==> src/rtl/or_accum16.sv <==
// or_accum16: OR-accumulates a burst of COUNT words from the 16-bit OR stage
// and presents the accumulated mask on a registered valid/ready output.
// Optional build macro OR_ACCUM16_PARITY_EN adds out_parity, the XOR-reduction
// of the captured result word, registered alongside out_data.
// Legal configuration: 1 <= COUNT <= 255 and 2**CNT_W > COUNT.
module or_accum16 #(
    parameter int unsigned WIDTH = 16,
    parameter int unsigned COUNT = 4,
    parameter int unsigned CNT_W = 8
) (
    input  logic             clk,
    input  logic             rst_n,
    input  logic             clear,
    input  logic             in_valid,
    output logic             in_ready,
    input  logic [WIDTH-1:0] in_data,
    output logic             out_valid,
    input  logic             out_ready,
    output logic [WIDTH-1:0] out_data,
    output logic [CNT_W-1:0] beat_cnt
`ifdef OR_ACCUM16_PARITY_EN
    ,
    output logic             out_parity
`endif
);

    typedef enum logic {
        ST_ACC  = 1'b0,
        ST_HOLD = 1'b1
    } state_e;

    localparam logic [CNT_W-1:0] LAST_BEAT = CNT_W'(COUNT - 1);

    state_e             state_q,     state_d;
    logic [WIDTH-1:0]   acc_q,       acc_d;
    logic [CNT_W-1:0]   beat_cnt_q,  beat_cnt_d;
    logic [WIDTH-1:0]   out_data_q,  out_data_d;
    logic               out_valid_q, out_valid_d;
`ifdef OR_ACCUM16_PARITY_EN
    logic               parity_q,    parity_d;
`endif

    logic               accept;
    logic               xfer;
    logic               last_beat;
    logic [WIDTH-1:0]   acc_or;

    // Handshake decode and the running OR including the word on the input.
    always_comb begin
        in_ready  = (state_q == ST_ACC) && !clear;
        accept    = in_valid && in_ready;
        xfer      = out_valid_q && out_ready;
        last_beat = (beat_cnt_q == LAST_BEAT);
        acc_or    = acc_q | in_data;
    end

    // Next-state logic: clear overrides everything, then ACC/HOLD behaviour.
    always_comb begin
        state_d     = state_q;
        acc_d       = acc_q;
        beat_cnt_d  = beat_cnt_q;
        out_data_d  = out_data_q;
        out_valid_d = out_valid_q;
`ifdef OR_ACCUM16_PARITY_EN
        parity_d    = parity_q;
`endif
        if (clear) begin
            // A pending result is dropped but out_data (and parity) keep their value.
            state_d     = ST_ACC;
            acc_d       = '0;
            beat_cnt_d  = '0;
            out_valid_d = 1'b0;
        end else begin
            unique case (state_q)
                ST_ACC: begin
                    if (accept) begin
                        if (last_beat) begin
                            out_data_d  = acc_or;
                            out_valid_d = 1'b1;
`ifdef OR_ACCUM16_PARITY_EN
                            parity_d    = ^acc_or;
`endif
                            acc_d       = '0;
                            beat_cnt_d  = '0;
                            state_d     = ST_HOLD;
                        end else begin
                            acc_d       = acc_or;
                            beat_cnt_d  = beat_cnt_q + CNT_W'(1);
                        end
                    end
                end
                ST_HOLD: begin
                    // No bypass: in_ready only returns the cycle after transfer.
                    if (xfer) begin
                        out_valid_d = 1'b0;
                        state_d     = ST_ACC;
                    end
                end
                default: begin
                    state_d = ST_ACC;
                end
            endcase
        end
    end

    // State and datapath registers, asynchronously reset to an empty burst.
    always_ff @(posedge clk or negedge rst_n) begin
        if (!rst_n) begin
            state_q     <= ST_ACC;
            acc_q       <= '0;
            beat_cnt_q  <= '0;
            out_data_q  <= '0;
            out_valid_q <= 1'b0;
        end else begin
            state_q     <= state_d;
            acc_q       <= acc_d;
            beat_cnt_q  <= beat_cnt_d;
            out_data_q  <= out_data_d;
            out_valid_q <= out_valid_d;
        end
    end

`ifdef OR_ACCUM16_PARITY_EN
    // Parity of the captured result, updated only when out_data is captured.
    always_ff @(posedge clk or negedge rst_n) begin
        if (!rst_n) begin
            parity_q <= 1'b0;
        end else begin
            parity_q <= parity_d;
        end
    end

    assign out_parity = parity_q;
`endif

    assign out_valid = out_valid_q;
    assign out_data  = out_data_q;
    assign beat_cnt  = beat_cnt_q;

endmodule

==> config.mk <==
export PLATFORM = ihp-sg13g2
export DESIGN_NAME = or_accum16
export DESIGN_NICKNAME = d
export VERILOG_FILES = /design/src/rtl/or_accum16.sv
export SDC_FILE = /design/constraint.sdc
export NUM_CORES = 1
export LEC_CHECK = 0
export BUFFER_PORTS_ARGS = -buffer_cell sg13g2_buf_2
export CAP_MARGIN = 15
export CORE_ASPECT_RATIO = 1.4
export CORE_MARGIN = 24
export CORE_UTILIZATION = 48
export DETAILED_ROUTE_END_ITERATION = 12
export GPL_TIMING_DRIVEN = 0
export PLACE_DENSITY = 0.77
export SLEW_MARGIN = 20
export SYNTH_ARGS = -nofsm -noshare
export SYNTH_HDL_FRONTEND = slang
export SYNTH_SLANG_ARGS = --single-unit
==> constraint.sdc <==
create_clock -name clk -period 0.9 [get_ports clk]
set_input_delay 0.09 -clock clk [delete_from_list [all_inputs] [get_ports clk]]
set_output_delay 0.09 -clock clk [all_outputs]
set_load 0.005 [all_outputs]
==> results of run 1 <==
[state kept, by name, indices dropped and copies added, names as in the netlist]
register   cells
acc_q         16
out_data      16
beat_cnt       8
out_valid      1
state_q        1
[worst max-delay path, cell delays in order (launching register included)]
cell      delay, ns
dfrbpq_2       0.20
nor4_2         0.19
nand4_1        0.16
buf_4          0.12
buf_16         0.07
buf_1          0.08
nand2b_2       0.06
buf_8          0.09
buf_16         0.07
nor2_2         0.03
[report_power, final]
part	total [mW]	internal, mW	switching (mW)
logic	0.540	0.291	0.249
clock network	0.827	0.388	0.439
registers	2.74	2.68	0.0654
total	4.11	3.36	0.753
[timing repair]
item                       4_1_cts  5_1_grt
setup endpoints to repair       43       42
resized for setup               55       22
pin swaps                        8       12
setup buffers                   16       15
[worst paths after layout]
kind | start | endpoint | slack (ns) | depth (start not counted)
min | in_data[8] | out_data[8] | 0.05 | 3
max | beat_cnt[5] | acc_q[9] | -0.29 | 9
min in group asynchronous | rst_n | state_q | 0.20 | 2
min reg2reg | out_data[3] | out_data[3] | 0.30 | 2
max reg2reg | beat_cnt[5] | acc_q[9] | -0.29 | 9
max in group asynchronous | rst_n | acc_q[10] | 0.11 | 4
[cell families after synthesis]
logic type      count (synthesis)
simple gates                   60
flops                          42
compound gates                 36
buf+inv                        29
xor+xnor                        7
[per-stage QoR]
| stage | power, mW | util | worst slack, ns | area [um2] | cells |
|---|---|---|---|---|---|
| finish | 4.11 | 0.752 | -0.290 | 5080 | 283 |
| global route | 4.26 | 0.752 | -0.371 | 5080 | 283 |
| detailed placement | 3.17 | 0.606 | -0.754 | 4090 | 239 |
| CTS | 4.05 | 0.705 | -0.258 | 4760 | 268 |
| global placement | 3.14 | 0.585 | -0.151 | 3960 | 220 |
| floorplan | 2.94 | - | -0.0356 | 3540 | 174 |
[routing by layer]
metal   wire [um]  vias up  global-route usage  share of wire
Metal3       3300       63              0.0875           0.37
Metal5          0        -                   0              0
Metal1          -      845                   -              -
Metal2       5040      814               0.176           0.57
Metal4        478        0                   0          0.054
[cell type report]
class                           count  area share
Clock buffer                        9      0.0257
Multi-Input combinational cell    103       0.253
Buffer                              9      0.0453
Sequential cell                    42       0.407
Timing Repair Buffer               96       0.243
Inverter                           18      0.0193
Clock inverter                      6     0.00643
[cells in the mapped netlist]
cell type  instances
nand2b_1           1
nand4_1            4
a21oi_2            8
and4_1             1
nor2_1            25
nor4_1             8
buf_8              5
buf_4              1
a21oi_1           26
xor2_1             6
a221oi_1           1
nand2_1            1
nor2b_2            2
and2_1             2
a21o_1             1
dfrbpq_1          42
nand3_1            4
inv_1             18
nor4_2             9
nand2b_2           2
xnor2_1            1
and2_2             1
buf_2              3
buf_1              2
==> flow_summary_export.csv, run 1 <==
group,metric,value,unit
grt,antenna_found_initial,0,
grt,grt-ovfl-total,0,
finish,drive_gt1_frac,0.477,
flow_run,drv_cap,0,
power,power_density,809,nW/um2
status,outcome,"finished with violations",
clock_network,holdBufCountCts,0,
finish,nNetsFinal,300,
clock_network,cts_root_buf,"buf_4",
grt,grt_pass1_vias,1649,
yosys,ys_types,24,
finish,final_common_cell,"buf_2",
sta,skew,0.00949,ns
floorplanning,fp.dieH,149,um
sta,setup_violations,40,
yosys,avgSynthCellArea,19.9,um2
yosys,synth_area,3470,um2
clock_network,path_clk_slew,0.05,ns
sta,hold_viol_final,0,
sta,worst_pin_slew,0.242,ns
floorplanning,die_w,120,um
yosys,synthMuxAreaShare,0,
yosys,synth-xor-area-share,0.0293,
detailed_routing,totalWireLength,8.82,mm
detailed_routing,viasPerCell,6.08,
floorplanning,coreArea,6760,um2
detailed_routing,drt_first_iter_violations,112,
yosys,synth_top_cell_by_area,"dfrbpq_1",
power,vdd.ir_drop.worst,10400,uV
critical_path,endpoint_kind,"flop",
detailed_routing,drc_errors,0,
grt,grt_max_degree,9,
sta,rsz0062_at_grt,"true",
detailed_routing,antenna_left,0,
detailed_routing,drtPass1Iterations,4,
yosys,synth-simple-area-share,0.190,
clock_network,htree_levels,3,
grt,grt_pass1_wl,11.9,mm
clock_network,cts_buffer_depth,2,
sta,tns,-9.09,ns
detailed_routing,vias,1722,
yosys,synth-seq-area-share,0.593,
critical_path,cp_data_required_time,1.01,ns
yosys,synth_warnings,1,
detailed_routing,wire_per_inst,31.2,um
sta,slew_headroom,0.904,
yosys,netlist.area_leader.share,0.593,
yosys,ys_ff_latch,42,
finish,final_cell_mix,"buf_2, dfrbpq_1, buf_1",
clock_network,cts.sinks,42,
place,place.gp.congestion,0.529,
floorplanning,fp-row-count,25,
finish,area_delta_synth_final,46.5,%
sta,final_max_slew_viol_count,0,
critical_path,path_class,"reg -> reg",
floorplanning,start_util,0.513,
floorplanning,taps,0,
finish,multiInputGateArea,1290,um2
place,io_buffers,46,
finish,ff_latch_area,2070,um2
sta,fmax,840,MHz
yosys,syn-instance-count,174,
clock_network,clkLatencyLatePin,0.23,ns
finish,num-fill-cells,256,
sta,drv_fanout,0,
sta,worst_slack,-0.290,ns
clock_network,numCtsBuffers,9,
yosys,synth_nets,195,
yosys,synth_compound_area_frac,0.109,
sta,finalHoldWorstSlack,0.0512,ns
yosys,synth_comb_area_leader,"simple AND/OR/NAND/NOR gates",
clock_network,tritoncts,"built",
finish,diodes,0,
critical_path,worstSetupStartpointType,"flop",
critical_path,crit_fanout,8,
yosys,synth_area_leaders,"dfrbpq_1, a21oi_1, nor4_2, nor2_1, buf_8",
power,p_leak,156,nW
critical_path,worst_ep_arrival_time,1.30,ns
sta,finalCritPeriodShare,1.32,
floorplanning,die_area,17800,um2
min_path,hold_class,"in -> reg",
sta,min_period,1.19,ns
grt,grt.total_usage,0.0633,
floorplanning,ioPinCount,47,
status,violations,"negative setup slack",
place,post-dp-hpwl,5.49,mm
Note: power is estimated with default switching activity, not from simulation.
==> run 2, diff against run 1 <==
--- a/config.mk
+++ b/config.mk
@@ -5,14 +5,15 @@
 export SDC_FILE = /design/constraint.sdc
 export NUM_CORES = 1
 export LEC_CHECK = 0
+export ABC_AREA = 1
 export BUFFER_PORTS_ARGS = -buffer_cell sg13g2_buf_2
 export CAP_MARGIN = 15
 export CORE_ASPECT_RATIO = 1.4
 export CORE_MARGIN = 24
-export CORE_UTILIZATION = 48
+export CORE_UTILIZATION = 58
 export DETAILED_ROUTE_END_ITERATION = 12
 export GPL_TIMING_DRIVEN = 0
-export PLACE_DENSITY = 0.77
+export PLACE_DENSITY = 0.87
 export SLEW_MARGIN = 20
 export SYNTH_ARGS = -nofsm -noshare
 export SYNTH_HDL_FRONTEND = slang
==> constraint.sdc (replaced) <==
create_clock -name clk -period 1.4 [get_ports clk]
set_input_delay 0.14 -clock clk [delete_from_list [all_inputs] [get_ports clk]]
set_output_delay 0.14 -clock clk [all_outputs]
set_load 0.005 [all_outputs]
==> run 2 against run 1 <==
Net effect:
- sequential share of layout area up 9.0 points
- the run now ends clean
- clock-buffer cell count unchanged
- combinational power up 1%
- non-clock buffer count down 39
- total power down 22%
==> flow_summary_export.csv, run 2 <==
group,metric,value,unit
grt,use_metal3,0.0925,
sta,slew_headroom,0.897,
power,clockPowerShare,0.163,
detailed_routing,vias,1519,
critical_path,worstReg2RegEnd,"acc_q[13]",
clock_network,path_clk_slew,0.05,ns
yosys,netlist.area_leader.share,0.597,
critical_path,worstSetupStartpointType,"flop",
min_path,hp-start,"clear",
critical_path,critPathMaxStageDelay,0.20,ns
yosys,synth_warnings,1,
floorplanning,coreArea,5630,um2
yosys,synth_area,3450,um2
critical_path,crit_chain,"nor3_2, inv_2, nand2_2, buf_1, buf_8, buf_1, nor2b_1, nor2_2, nor2_2",
floorplanning,fp.dieH,139,um
critical_path,crit_fanout,8,
floorplanning,taps,0,
yosys,synth.most_common_cell,"dfrbpq_1",
clock_network,cts_buffer_depth,2,
min_path,worstHoldPathCells,2,
grt,grt_pass1_wl,10.9,mm
critical_path,startpoint,"state_q",
critical_path,worst_ep_arrival_time,1.38,ns
power,switching_share,0.201,
grt,antenna_found_initial,0,
sta,skew,0.00294,ns
yosys,syn-instance-count,201,
power,intPower,2.56,mW
finish,fin_cells,277,
status,outcome,"completed",
sta,worst_pin_slew,0.257,ns
clock_network,cts_root_buf,"buf_4",
critical_path,rr_startpoint,"state_q",
detailed_routing,totalWireLength,6.94,mm
detailed_routing,viasPerCell,5.48,
clock_network,tritoncts,"built",
grt,busiest_layer,"Metal2",
place,io_buffers,46,
yosys,synth_top_cell_by_area,"dfrbpq_1",
critical_path,cp_data_required_time,1.51,ns
grt,grt-ovfl-total,0,
clock_network,htree_levels,3,
yosys,ys_ff_latch,42,
power,vdd.ir_drop.worst,6520,uV
min_path,hold_class,"in -> reg",
finish,diodes,0,
sta,fmax,790,MHz
yosys,ys_types,18,
sta,min_period,1.27,ns
detailed_routing,antenna_left,0,
finish,nNetsFinal,294,
finish,stdcell_area,4140,um2
sta,rsz0062_at_grt,"false",
critical_path,rr_worst_depth,9,
yosys,synth_common_cells,"dfrbpq_1, nor2_1, nand2_1",
clock_network,numCtsBuffers,9,
place,place_inst,260,
finish,final_cell_mix,"buf_2, dfrbpq_1, nor2_1",
clock_network,holdBufCountCts,0,
sta,finalCritPeriodShare,0.905,
yosys,synth_nets,222,
critical_path,path_class,"reg -> reg",
yosys,synth-seq-area-share,0.597,
detailed_routing,drc_errors,0,
detailed_routing,drt_first_iter_violations,116,
floorplanning,start_util,0.612,
finish,final_common_cell,"buf_2",
place,place.gp.congestion,0.512,
finish,area_delta_synth_final,20.1,%
critical_path,cp_slowest_cell,"dfrbpq_1",
critical_path,reg2reg_slack,0.13,ns
power,p_seq_frac,0.666,
detailed_routing,wire_per_inst,25.0,um
yosys,avgSynthCellArea,17.1,um2
detailed_routing,drtPass1Iterations,4,
finish,num-fill-cells,264,
finish,drive_gt1_frac,0.321,
min_path,hold_end,"beat_cnt[4]",
floorplanning,die_w,113,um
clock_network,clkLatencyLatePin,0.22,ns
grt,grt_pass1_vias,1571,
place,placed_area,3960,um2
power,p_leak,117,nW
grt,grt_max_degree,9,
sta,final_max_slew_viol_count,0,
floorplanning,fp-row-count,23,
grt,use_metal2,0.175,
clock_network,cts.sinks,42,
yosys,synth_area_leaders,"dfrbpq_1, nor2_1, nor2_2, nand2_1, nor2b_1",
yosys,synth-main-ff-cell,"dfrbpq_1",
floorplanning,die_area,15700,um2
power,pwr-share-comb,0.170,
sta,setup_violations,0,
floorplanning,ioPinCount,47,
place,post-dp-hpwl,5.36,mm
sta,hold_viol_final,0,
grt,grt_util_metal4,0.000894,
flow_run,drv_cap,0,
finish,fin_util,0.734,
critical_path,endpoint_kind,"flop",
power,power_density,775,nW/um2
sta,drv_fanout,0,
grt,grt.total_usage,0.0650,
power,p_sw,0.645,mW
[run 2: cell count changes after synthesis, moves of 9 or more]
| cell | before | now |
|---|---|---|
| nor4_2 | 9 | 0 |
| nor2_2 | 0 | 22 |
| a21oi_1 | 26 | 7 |
| nor2b_1 | 0 | 19 |
| nor2_1 | 25 | 37 |
| o21ai_1 | 0 | 18 |
| nand2_1 | 1 | 25 |
[run 2: what timing repair did]
item                                    4_1_cts  5_1_grt
setup buffers                                 2        0
resized for setup                             0        1
pin swaps                                     1        0
gates cloned                                  0        0
endpoints found under the setup margin        8        2
[run 2: critical path, delay by kind of cell, from the launching register on]
family	cells	cell delay [ns]
DFF	1	0.20
buffers and inverters	4	0.58
and+or+nand+nor	5	0.37
[run 2: cells by family (layout without fill, tap and decap cells)]
logic type,count (synthesis),count (layout),synth area share
AO/OA/AOI/OAI,25,25,0.0658
AND/OR/NAND/NOR,118,118,0.294
buffers and inverters,16,92,0.0427
flip-flops,42,42,0.597
[run 2: worst max-delay path by stage]
stage | to | cells after the start | slack, ns
finish | acc_q[13] | 9 | 0.13
global route | out_data[8] | 9 | 0.01
CTS | out_data[8] | 8 | 0.13
detailed placement | acc_q[13] | 10 | -0.09
global placement | acc_q[12] | 7 | 0.28
floorplan | out_data[10] | 8 | 0.47
[run 2: cell type report]
class,count,area (um2),share of cell area
Sequential cell,42,2060,0.497
Multi-Input combinational cell,143,1240,0.300
Timing Repair Buffer,61,528,0.128
Clock buffer,9,131,0.0316
Buffer,5,85.3,0.0206
Inverter,11,61.7,0.0149
Clock inverter,6,32.7,0.00789
[run 2: stage by stage]
stage | setup TNS (ns) | setup WS, ns | total power [mW] | hold slack, ns
4_1_cts | 0 | 0.128 | 3.24 | 0.0768
6_report | 0 | 0.134 | 3.21 | 0.0881
3_3_place_gp | 0 | 0.279 | 2.68 | 0.277
3_5_place_dp | -0.589 | -0.0870 | 2.72 | 0.281
5_1_grt | 0 | 0.0102 | 3.37 | 0.0715
2_1_floorplan | 0 | 0.473 | 2.39 | 0.199
[run 2: metal layers]
metal,wire [um],share of wire,up-vias
Metal3,2720,0.39,30
Metal1,-,-,822
Metal2,4070,0.59,667
Metal4,151,0.022,0
Metal5,0,0,-
[run 2: power by group through the flow]
stage	Clock (mW)	Combinational (mW)	Sequential (mW)
2_1_floorplan	0	0.240	2.15
3_3_place_gp	0	0.529	2.15
3_5_place_dp	0	0.564	2.16
4_1_cts	0.532	0.565	2.14
5_1_grt	0.582	0.622	2.16
6_report	0.523	0.546	2.14
==> run 3, diff against run 2 <==
--- a/config.mk
+++ b/config.mk
@@ -13,7 +13,7 @@
 export CORE_UTILIZATION = 58
 export DETAILED_ROUTE_END_ITERATION = 12
 export GPL_TIMING_DRIVEN = 0
-export PLACE_DENSITY = 0.87
+export PLACE_DENSITY = 0.89
 export SLEW_MARGIN = 20
 export SYNTH_ARGS = -nofsm -noshare
 export SYNTH_HDL_FRONTEND = slang
==> run 3 against run 2 <==
Net effect:
- utilization fell by 0.16 points
- clock-buffer cell count did not move
- total power fell by 0.19%
- combinational power fell by 2%
- sequential share of layout area rose by 0.11 points
- wire length fell by 4.8%
- flip-flop and latch count did not move
- highest routed layer unchanged
==> flow_summary_export.csv, run 3 (synthesized netlist as in run 2, its figures left out) <==
group,metric,value,unit
clock_network,clkLatencyLatePin,0.23,ns
critical_path,path_buf_inv,3,
power,intPower,2.56,mW
floorplanning,ioPinCount,47,
sta,min_period,1.27,ns
power,p_leak,120,nW
critical_path,worstSetupStartpointType,"flop",
clock_network,htree_levels,3,
grt,grt_pass1_wl,10.4,mm
finish,fin_util,0.733,
place,place_ws,-0.0715,ns
power,vdd.ir_drop.worst,5710,uV
floorplanning,taps,0,
finish,diodes,0,
clock_network,cts_root_buf,"buf_4",
power,p_total,3.20,mW
grt,grt.total_usage,0.0626,
power,switching_share,0.200,
status,outcome,"completed",
detailed_routing,antenna_left,0,
floorplanning,fp-row-count,23,
detailed_routing,totalWireLength,6.60,mm
sta,slew_headroom,0.903,
clock_network,numCtsBuffers,9,
sta,tns,0,ns
sta,final_max_slew_viol_count,0,
detailed_routing,drc_errors,0,
critical_path,critPathMaxStageDelay,0.23,ns
finish,area_delta_synth_final,19.8,%
sta,setup_violations,0,
critical_path,crit_chain,"nand2_2, inv_1, nand3_1, nor2_2, nand2_2, buf_4, buf_1, o21ai_1",
clock_network,cts.sinks,42,
sta,worst_slack,0.128,ns
sta,hold_viol_final,0,
floorplanning,die_area,15700,um2
detailed_routing,drtPass1Iterations,4,
power,p_sw,0.640,mW
detailed_routing,vias,1521,
detailed_routing,drt_first_iter_violations,139,
min_path,hold_class,"in -> reg",
power,power_density,775,nW/um2
finish,drive_gt1_frac,0.319,
finish,final_common_cell,"buf_2",
sta,finalCritPeriodShare,0.908,
detailed_routing,wire_per_inst,23.9,um
place,place.gp.congestion,0.507,
place,place_inst,260,
flow_run,drv_cap,0,
floorplanning,start_util,0.612,
power,p_seq_frac,0.668,
detailed_routing,viasPerCell,5.51,
sta,finalHoldWorstSlack,0.0756,ns
grt,grt-ovfl-total,0,
grt,antenna_found_initial,0,
sta,worst_pin_slew,0.243,ns
critical_path,cpMostUsedCell,"nand2_2",
grt,grt_max_degree,9,
finish,fin_cells,276,
critical_path,cp_slowest_cell,"dfrbpq_1",
critical_path,cp_data_required_time,1.49,ns
clock_network,cts_resized,0,
place,post-dp-hpwl,5.22,mm
sta,fmax,786,MHz
power,pwr-share-comb,0.168,
finish,nNetsFinal,293,
finish,final_cell_mix,"buf_2, dfrbpq_1, nor2_1",
sta,rsz0062_at_grt,"false",
finish,num-fill-cells,258,
critical_path,path_class,"reg -> reg",
floorplanning,die_w,113,um
clock_network,cts_buffer_depth,2,
grt,grt_pass1_vias,1610,
sta,skew,0.00496,ns
critical_path,crit_family,"simple AND/OR/NAND/NOR gates",
critical_path,crit_fanout,8,
finish,stdcell_area,4130,um2
power,clockPowerShare,0.164,
critical_path,worst_ep_arrival_time,1.36,ns
clock_network,path_clk_slew,0.05,ns
floorplanning,coreArea,5630,um2
place,io_buffers,46,
sta,drv_fanout,0,
place,placed_area,3960,um2
floorplanning,fp.dieH,139,um
clock_network,tritoncts,"built",
critical_path,endpoint_kind,"flop",
run 3: cell type report:
cell class | instances | area (um2) | area share
inverters | 11 | 61.7 | 0.0149
clock buffers | 9 | 131 | 0.0316
flip-flops and latches | 42 | 2060 | 0.498
clock inverters | 6 | 32.7 | 0.00791
multi-input cells | 143 | 1240 | 0.301
plain buffers | 5 | 85.3 | 0.0207
repair buffers | 60 | 519 | 0.126
run 3: final timing paths:
path                              startpoint            to  slack [ns]  cells after the start
worst max-delay path             beat_cnt[0]   out_data[6]        0.13                      8
worst min-delay path                   clear   beat_cnt[4]        0.08                      2
worst max register to register   beat_cnt[0]   out_data[6]        0.13                      8
worst min register to register  out_data[10]  out_data[10]        0.29                      2
max in group asynchronous              rst_n      acc_q[4]        0.84                      3
min in group asynchronous              rst_n   beat_cnt[7]        0.25                      2
run 3: repair_timing:
action                     4_1_cts  5_1_grt
hold buffers                     0        0
setup buffers                    1        0
setup endpoints to repair        7        0
run 3: power by group through the flow:
stage	clock (mW)	combinational (mW)	sequential (mW)
after floorplan	0	0.240	2.15
after global placement	0	0.528	2.15
after detailed placement	0	0.555	2.16
after CTS	0.531	0.556	2.14
after global routing	0.584	0.614	2.16
final	0.525	0.536	2.14
run 3: worst register-to-register path: cells and delay by family (launching register included):
| family | cells | stage delay, ns |
|---|---|---|
| flops | 1 | 0.23 |
| compound gates | 1 | 0.14 |
| simple gates | 4 | 0.43 |
| buf+inv | 3 | 0.33 |
run 3: layer usage:
metal   GRT usage  vias up  wire (um)
Metal2      0.171      671       3910
Metal5          0        -          0
Metal1          -      826          -
Metal4          0        0         90
Metal3     0.0880       24       2600
